**src/rtl/if_fetch_queue.sv**
```systemverilog
// if_fetch_queue: instruction fetch front end with credit-limited memory requests,
// an in-flight PC FIFO and a fetch queue. Define IFQ_BYPASS_EN for same-cycle response bypass.
module if_fetch_queue #(
    parameter int unsigned     XLEN            = 32,
    parameter int unsigned     DEPTH           = 4,
    parameter int unsigned     MAX_OUTSTANDING = 2,
    parameter logic [XLEN-1:0] RESET_PC        = 32'h0000_0000
) (
    input  logic            clk,
    input  logic            rst_,
    input  logic            stall,
    input  logic            flush,
    input  logic [XLEN-1:0] pc_flush,
    input  logic            branch,
    input  logic [XLEN-1:0] pc_branch,
    output logic            imem_req,
    output logic [XLEN-1:0] imem_addr,
    input  logic            imem_gnt,
    input  logic            imem_rvalid,
    input  logic [XLEN-1:0] imem_rdata,
    output logic [XLEN-1:0] pc,
    output logic [XLEN-1:0] instruction,
    output logic            valid
);
    localparam int unsigned QW = $clog2(DEPTH);
    localparam int unsigned CW = $clog2(DEPTH + 1);
    localparam int unsigned IW = (MAX_OUTSTANDING > 1) ? $clog2(MAX_OUTSTANDING) : 1;
    localparam int unsigned SW = CW + 2;
    localparam logic [SW-1:0] DEPTH_S = SW'(DEPTH);
    localparam logic [CW-1:0] MAXO_C  = CW'(MAX_OUTSTANDING);
    localparam logic [IW-1:0] I_LAST  = IW'(MAX_OUTSTANDING - 1);

    logic [XLEN-1:0] fetch_pc_q, fetch_pc_d;
    logic [XLEN-1:0] qpc_q  [DEPTH];
    logic [XLEN-1:0] qpc_d  [DEPTH];
    logic [XLEN-1:0] qins_q [DEPTH];
    logic [XLEN-1:0] qins_d [DEPTH];
    logic [QW-1:0]   q_rd_q, q_rd_d, q_wr_q, q_wr_d;
    logic [CW-1:0]   q_cnt_q, q_cnt_d;
    logic [XLEN-1:0] ipc_q  [MAX_OUTSTANDING];
    logic [XLEN-1:0] ipc_d  [MAX_OUTSTANDING];
    logic [IW-1:0]   i_rd_q, i_rd_d, i_wr_q, i_wr_d;
    logic [CW-1:0]   i_cnt_q, i_cnt_d;
    logic [CW-1:0]   disc_q, disc_d;

    logic            redirect;
    logic [XLEN-1:0] target;
    logic [CW-1:0]   outstanding;
    logic [SW-1:0]   credit_used;
    logic            issue, drop, accept, bypass, push, pop, q_empty;

    function automatic logic [IW-1:0] next_i(input logic [IW-1:0] p);
        return (p == I_LAST) ? '0 : p + 1'b1;
    endfunction

    always_comb begin
        redirect    = flush || branch;
        target      = flush ? pc_flush : pc_branch;
        target[1:0] = 2'b00;
        // Discarded beats still occupy the memory, so they count against both credits.
        outstanding = i_cnt_q + disc_q;
        credit_used = SW'(q_cnt_q) + SW'(outstanding);
        imem_req    = rst_ && !redirect && (credit_used < DEPTH_S) && (outstanding < MAXO_C);
        imem_addr   = fetch_pc_q;
        issue       = imem_req && imem_gnt;
        drop        = redirect || (disc_q != '0);
        accept      = imem_rvalid && !drop;
        q_empty     = (q_cnt_q == '0);
`ifdef IFQ_BYPASS_EN
        bypass      = accept && q_empty;
`else
        bypass      = 1'b0;
`endif
        push        = accept && !(bypass && !stall);
        pop         = !q_empty && !stall && !redirect;
    end

    always_comb begin
        valid       = 1'b0;
        pc          = '0;
        instruction = '0;
        if (!q_empty) begin
            valid       = 1'b1;
            pc          = qpc_q[q_rd_q];
            instruction = qins_q[q_rd_q];
        end
`ifdef IFQ_BYPASS_EN
        else if (bypass) begin
            valid       = 1'b1;
            pc          = ipc_q[i_rd_q];
            instruction = imem_rdata;
        end
`endif
    end

    always_comb begin
        fetch_pc_d = fetch_pc_q;
        qpc_d      = qpc_q;
        qins_d     = qins_q;
        q_rd_d     = q_rd_q;
        q_wr_d     = q_wr_q;
        q_cnt_d    = q_cnt_q;
        ipc_d      = ipc_q;
        i_rd_d     = i_rd_q;
        i_wr_d     = i_wr_q;
        i_cnt_d    = i_cnt_q;
        disc_d     = disc_q;
        if (redirect) begin
            fetch_pc_d = target;
            q_rd_d     = '0;
            q_wr_d     = '0;
            q_cnt_d    = '0;
            i_rd_d     = '0;
            i_wr_d     = '0;
            i_cnt_d    = '0;
            // Everything still owed by memory is discarded; a beat arriving now is one of them.
            disc_d     = outstanding + CW'(issue);
            if (imem_rvalid && (disc_d != '0))
                disc_d = disc_d - 1'b1;
        end else begin
            if (issue) begin
                ipc_d[i_wr_q] = fetch_pc_q;
                i_wr_d        = next_i(i_wr_q);
                fetch_pc_d    = fetch_pc_q + XLEN'(4);
            end
            if (accept)
                i_rd_d = next_i(i_rd_q);
            i_cnt_d = i_cnt_q + CW'(issue) - CW'(accept);
            if (imem_rvalid && (disc_q != '0))
                disc_d = disc_q - 1'b1;
            if (push) begin
                qpc_d[q_wr_q]  = ipc_q[i_rd_q];
                qins_d[q_wr_q] = imem_rdata;
                q_wr_d         = q_wr_q + 1'b1;
            end
            if (pop)
                q_rd_d = q_rd_q + 1'b1;
            q_cnt_d = q_cnt_q + CW'(push) - CW'(pop);
        end
    end

    always_ff @(posedge clk or negedge rst_) begin
        if (!rst_) begin
            fetch_pc_q <= RESET_PC;
            for (int unsigned i = 0; i < DEPTH; i++) begin
                qpc_q[i]  <= '0;
                qins_q[i] <= '0;
            end
            for (int unsigned i = 0; i < MAX_OUTSTANDING; i++)
                ipc_q[i] <= '0;
            q_rd_q  <= '0;
            q_wr_q  <= '0;
            q_cnt_q <= '0;
            i_rd_q  <= '0;
            i_wr_q  <= '0;
            i_cnt_q <= '0;
            disc_q  <= '0;
        end else begin
            fetch_pc_q <= fetch_pc_d;
            qpc_q      <= qpc_d;
            qins_q     <= qins_d;
            ipc_q      <= ipc_d;
            q_rd_q     <= q_rd_d;
            q_wr_q     <= q_wr_d;
            q_cnt_q    <= q_cnt_d;
            i_rd_q     <= i_rd_d;
            i_wr_q     <= i_wr_d;
            i_cnt_q    <= i_cnt_d;
            disc_q     <= disc_d;
        end
    end

endmodule

```
**config.mk**
```make
export PLATFORM = asap7
export DESIGN_NAME = if_fetch_queue
export DESIGN_NICKNAME = d
export VERILOG_FILES = /design/src/rtl/if_fetch_queue.sv
export SDC_FILE = /design/constraint.sdc
export NUM_CORES = 1
export LEC_CHECK = 0
export ABC_AREA = 0
export BUFFER_PORTS_ARGS = -buffer_cell BUFx4_ASAP7_75t_R
export CAP_MARGIN = 20
export CORE_MARGIN = 1
export CORE_UTILIZATION = 40
export CORNER = TC
export CTS_BUF_LIST = BUFx8_ASAP7_75t_R BUFx16f_ASAP7_75t_R
export DETAILED_ROUTE_END_ITERATION = 12
export PLACE_DENSITY = 0.6
export SKIP_CTS_REPAIR_TIMING = 1
export SYNTH_ARGS = -nofsm -noshare
export SYNTH_HDL_FRONTEND = slang
export SYNTH_SLANG_ARGS = --single-unit
export TNS_END_PERCENT = 50
```
**constraint.sdc**
```tcl
# times in ps, capacitances in fF
create_clock -name clk -period 1145 [get_ports clk]
set_input_delay 114.5 -clock clk [delete_from_list [all_inputs] [get_ports clk]]
set_output_delay 114.5 -clock clk [all_outputs]
set_load 3 [all_outputs]
```
Word level (Yosys, flattened, before mapping). Cells that the tools add are included.

Register bits: 367. Output and inout port bits: 98. Logic and storage cells: 108.

$add $sub $neg: 14. Magnitude comparators: 8. Muxes and demuxes: 37. Bitwise gates (word level): 5. Reduce and logical (&&, ||, !) cells: 26.

Operators by type and width (number): $mux 32 (14); $bwmux 128 (2); $bmux 32 s2 (2); $bwmux 64 (1); $demux 32 s2 (1); $add 32x3->32 const B (1); $demux 32 s1 (1); $mux 3 (5); $logic_and 1x1->1 (11); $add 3x1->3 (3); $mux 2 (4); $reduce_bool 2->1 (4); $mux 1 (7); $ge 3x3->1 const B (2); $not 2->3 (2); $reduce_bool 3->1 (2); $sub 3x1->3 (2); $sub 3x1->3 const B (2); $add 2x1->2 const B (2); $add 3x3->4 (1); $ge 2x2->1 const B (2); $logic_not 1->1 (4); $lt 4x3->1 const B (1); $not 1->2 (2); other kinds (9) (12).

Logic depth before layout (Yosys ltp).
Depth after elaboration: 11. Mapped depth: 13.

Worst setup path before layout. No wires, ideal clock.

Path kind: reg2reg. Start: register disc_q[0]. End: register i_cnt_q[2]. Arrival: 450.5 ps. Required time: 1126.2 ps. Slack: 675.7 ps. Cell stages (with the launch flop): 13. Buffers on the path: 2. Period minus slack after synthesis: 469.3 ps. Cells stage by stage: DFFASRHQNx1 BUFx2 OR2x2 FAx1 OR3x1 OA31x2 BUFx2 NAND2x1 AOI21x1 FAx1 XNOR2x2 XNOR2x2 AND2x2.

Longest elaborated chain between the ends: 9.

RTL lines: start, declared (RTL line 44) `logic [CW-1:0] disc_q, disc_d;`; start signal, assigned (RTL line 169) `disc_q <= disc_d;`; $add 3x3->3 (RTL line 61) `outstanding = i_cnt_q + disc_q;`; $add 3x3->4 (RTL line 62) `credit_used = SW'(q_cnt_q) + SW'(outstanding);`; $lt 4x3->1 (RTL line 63) `imem_req = rst_ && !redirect && (credit_used < DEPTH_S) && (outstanding < MAXO_C);`; $logic_and 1x1->1 (2 in a row) (RTL line 63); $logic_and 1x1->1 (RTL line 65) `issue = imem_req && imem_gnt;`; $add 3x1->3 (RTL line 128) `i_cnt_d = i_cnt_q + CW'(issue) - CW'(accept);`; $sub 3x1->3 (*) (RTL line 128); $mux 3 (*) (RTL line 108) `if (redirect) begin`; via i_cnt_d[2] (RTL line 43) `logic [CW-1:0] i_cnt_q, i_cnt_d;`; end signal, assigned (RTL line 168) `i_cnt_q <= i_cnt_d;`; end, declared (RTL line 43).

Mark *: on every way through the listed nets, which the timed path passes. The rest lies on a longest branch. A chain may end at the register's enable or synchronous reset.

Worst setup path after layout.
Start: register q_rd_q[0]. End: output port instruction[3].

Longest elaborated chain between the ends: 5.

RTL lines: start, declared (RTL line 38) `logic [QW-1:0] q_rd_q, q_rd_d, q_wr_q, q_wr_d;`; start signal, assigned (RTL line 163) `q_rd_q <= q_rd_d;`; $not 2->3 (implied by the code) (RTL line 85) `instruction = qins_q[q_rd_q];`; $bmux 32 s2 (RTL line 85); $mux 32 (implied by the code) (2 in a row) (RTL line 85); $mux 32 (RTL line 82) `if (!q_empty) begin`; end, declared (RTL line 22) `output logic [XLEN-1:0] instruction,`.

Every way passes these cells. The select of a mux whose other input is x is not followed.

==> impl_metrics.ini <==
[clock_network]
clk_path_buf_depth = 3
ctsHtreeMaxLevel = 1
cts.clk_slew.worst_paths_ps = 18
cts_buffers = 21
clock_latency_ps = 91
clockRootBuffer = BUFx8
clock_sinks = 353
cts_tree = built

[worst_setup_path]
worstPathRequired_ps = 1031
r2r_setup_slack_ps = 598
crit_fanout = 164
timing_worst_setup_path_type = reg2out
timing.rr.end = i_cnt_q[2]
arrival_ps = 500
critPathLaunchType = flip-flop
r2r_cells = 10
crit_chain = BUFx10 -> NAND2x1 -> OA211x2 -> OA21x2 -> BUFx4
r2r-start = disc_q[0]
max_stage_delay_ps = 130
critPathCaptureType = output port
cp_slowest_cell = DFFASRHQNx1

[placement]
gp_congestion = 0.530
place_ws_ps = 580
io_buffers = 192
dp.cells = 2602
place_hpwl_um = 3560

[yosys]
async_flop_share_pct = 100
yosysTopAreaCellShare_pct = 48.8
ys_top_cells_by_count = DFFASRHQNx1, AO21x1, NOR2x1
yosys_warnings = 1
syn_area_um2 = 274
yosysTopAreaCell = DFFASRHQNx1
synth_cell_types = 40
synth_flop_cell = DFFASRHQNx1
synthCells = 1941
synth.area.top_cells = DFFASRHQNx1, AO21x1, NOR2x1, NAND2x1, OA21x2
ys_seq_area_share_pct = 48.8
synth.most_common_cell = DFFASRHQNx1
synth_seq_cells = 353
synth.avg_cell_area_um2 = 0.141

[pwr]
ir_drop_mv = 1.51
p_leak_nw = 242
p_per_area_nw_per_um2 = 3850
power_mw = 1.22

[timing]
timing.final.ws_setup_ps = 531
tightest_slew_ps = 247
rsz0062_at_grt = false
slew_headroom_pct = 22.7
finalCritPeriodShare_pct = 53.6
finalSetupViolCount = 0
hold_viol = 0
fmax_mhz = 1630
post-route-min-period_ps = 614
fin_skew_ps = 9.32
tns_ps = 0
maxSlewViolCount = 0

[finish]
drive_above_1_share_pct = 25.7
layout.cells.non_filler = 2638
finish.utilization_pct = 46.6
fin_nets = 2490
fillers = 3467
antenna_cells = 0
area.growth.synth_to_final_pct = 15.2

[global_route]
track_usage_pct = 8.63
grt-ovfl-total = 0
grt_pass1_vias = 17058
grt_max_degree = 165
grt_pass1_wl_um = 9110

[routing]
antenna_left = 0
drt_first_pass_iters = 4
wl_per_cell_um = 2.19
vias_per_cell = 7.03
wirelength_um = 5770
first_iter_violations = 382
drcViolationCount = 0
vias = 18541

[floorplanning]
io_pins = 201
initial_core_util_pct = 40.5
core_um2 = 677
dieHeight_um = 28.2
fp-row-count = 96
die_w_um = 28.2
die_area_um2 = 794

[run_status]
status = finished, final reports clean

[job]
max_cap_viol_count = 0

[min_path]
hp-class = in2async
==> stage by stage <==
step	hold slack, ps	cell area, um^2
after floorplan	61.1	290
after global placement	67.7	308
after CTS	15.9	316
after global routing	12.3	316
final	16.0	316
after detailed placement	67.6	308
==> worst max path at each step <==
stage	depth (start not counted)	end	from	slack, ps
finish	5	instruction[3]	q_rd_q[0]	531
global route	5	instruction[10]	q_rd_q[0]	520
CTS	5	pc[28]	q_rd_q[0]	545
detailed placement	10	i_cnt_q[2]	flush	580
global placement	10	i_cnt_q[2]	flush	583
floorplan	12	i_cnt_q[2]	disc_q[0]	676
==> kinds of logic (layout without fill, tap and decap cells) <==
kind of cell / Yosys count / after routing / share of synthesized area [%]
adders and majority gates: 3 / 3 / 0.223
xor gates and xnor gates: 18 / 18 / 1.05
and+or+nand+nor: 589 / 589 / 19.0
DFF: 353 / 353 / 48.8
other: 2 / 357 / 0.0319
AOI/OAI and AO/OA: 628 / 628 / 23.7
buffers and inverters: 348 / 449 / 7.21
==> final cells by class <==
cell class | instances | area [um^2] | area share [%]
inverters | 200 | 8.78 | 2.78
multi-input cells | 1238 | 120 | 38.2
flip-flops and latches | 353 | 134 | 42.4
clock inverters | 7 | 0.423 | 0.134
well taps | 241 | 7.03 | 2.23
clock buffers | 29 | 7.70 | 2.44
repair buffers | 213 | 21.9 | 6.93
tie cells | 357 | 15.6 | 4.95
==> critical path, delay by kind of cell (launching register included) <==
kind                   cells  cell delay (ps)
flip-flops                 1              130
buffers and inverters      2              112
AO/OA/AOI/OAI              2               56
AND/OR/NAND/NOR            1               45
==> power breakdown <==
part	switching (mW)	total, mW	internal (mW)
logic	0.176	0.401	0.224
registers	0.0764	0.547	0.471
clock network	0.127	0.268	0.142
==> sequential cells by signal, summed over array words and instances (netlist names) <==
register,flops
imem_addr,30
i_cnt_q,3
disc_q,3
ipc_q,60
q_cnt_q,3
qins_q,128
i_rd_q,1
q_rd_q,2
qpc_q,120
i_wr_q,1
q_wr_q,2
==> metal layers <==
metal  GRT usage (%)  wire [um]  share of wire [%]  up-vias
M7                 0          0                  0        -
M6                 0          0                  0        0
M5              1.00         86                1.5        0
M4              2.38        554                9.6      107
M3              17.5       2770                 48      919
M2              21.4       2360                 41    10579
M1                 -          -                  -     6936
==> cell usage in the layout (no fill, tap or decap), types with 8 or more instances in the layout <==
cell type / netlist / final
OA211x2: 140 / 140
OR4x1: 16 / 16
BUFx4: 0 / 191
BUFx16f: 0 / 18
BUFx8: 0 / 11
XNOR2x2: 13 / 13
NOR2x1: 260 / 260
OA21x2: 164 / 164
AOI22x1: 8 / 8
TIEHIx1: 1 / 353
NAND2x1: 236 / 236
AND4x1: 8 / 8
AND2x2: 25 / 25
AND3x1: 12 / 12
AO21x1: 267 / 267
INVx1: 200 / 202
BUFx3: 15 / 16
OR3x1: 20 / 20
DFFASRHQNx1: 353 / 353
No activity file was read; power rests on OpenSTA's default activity.
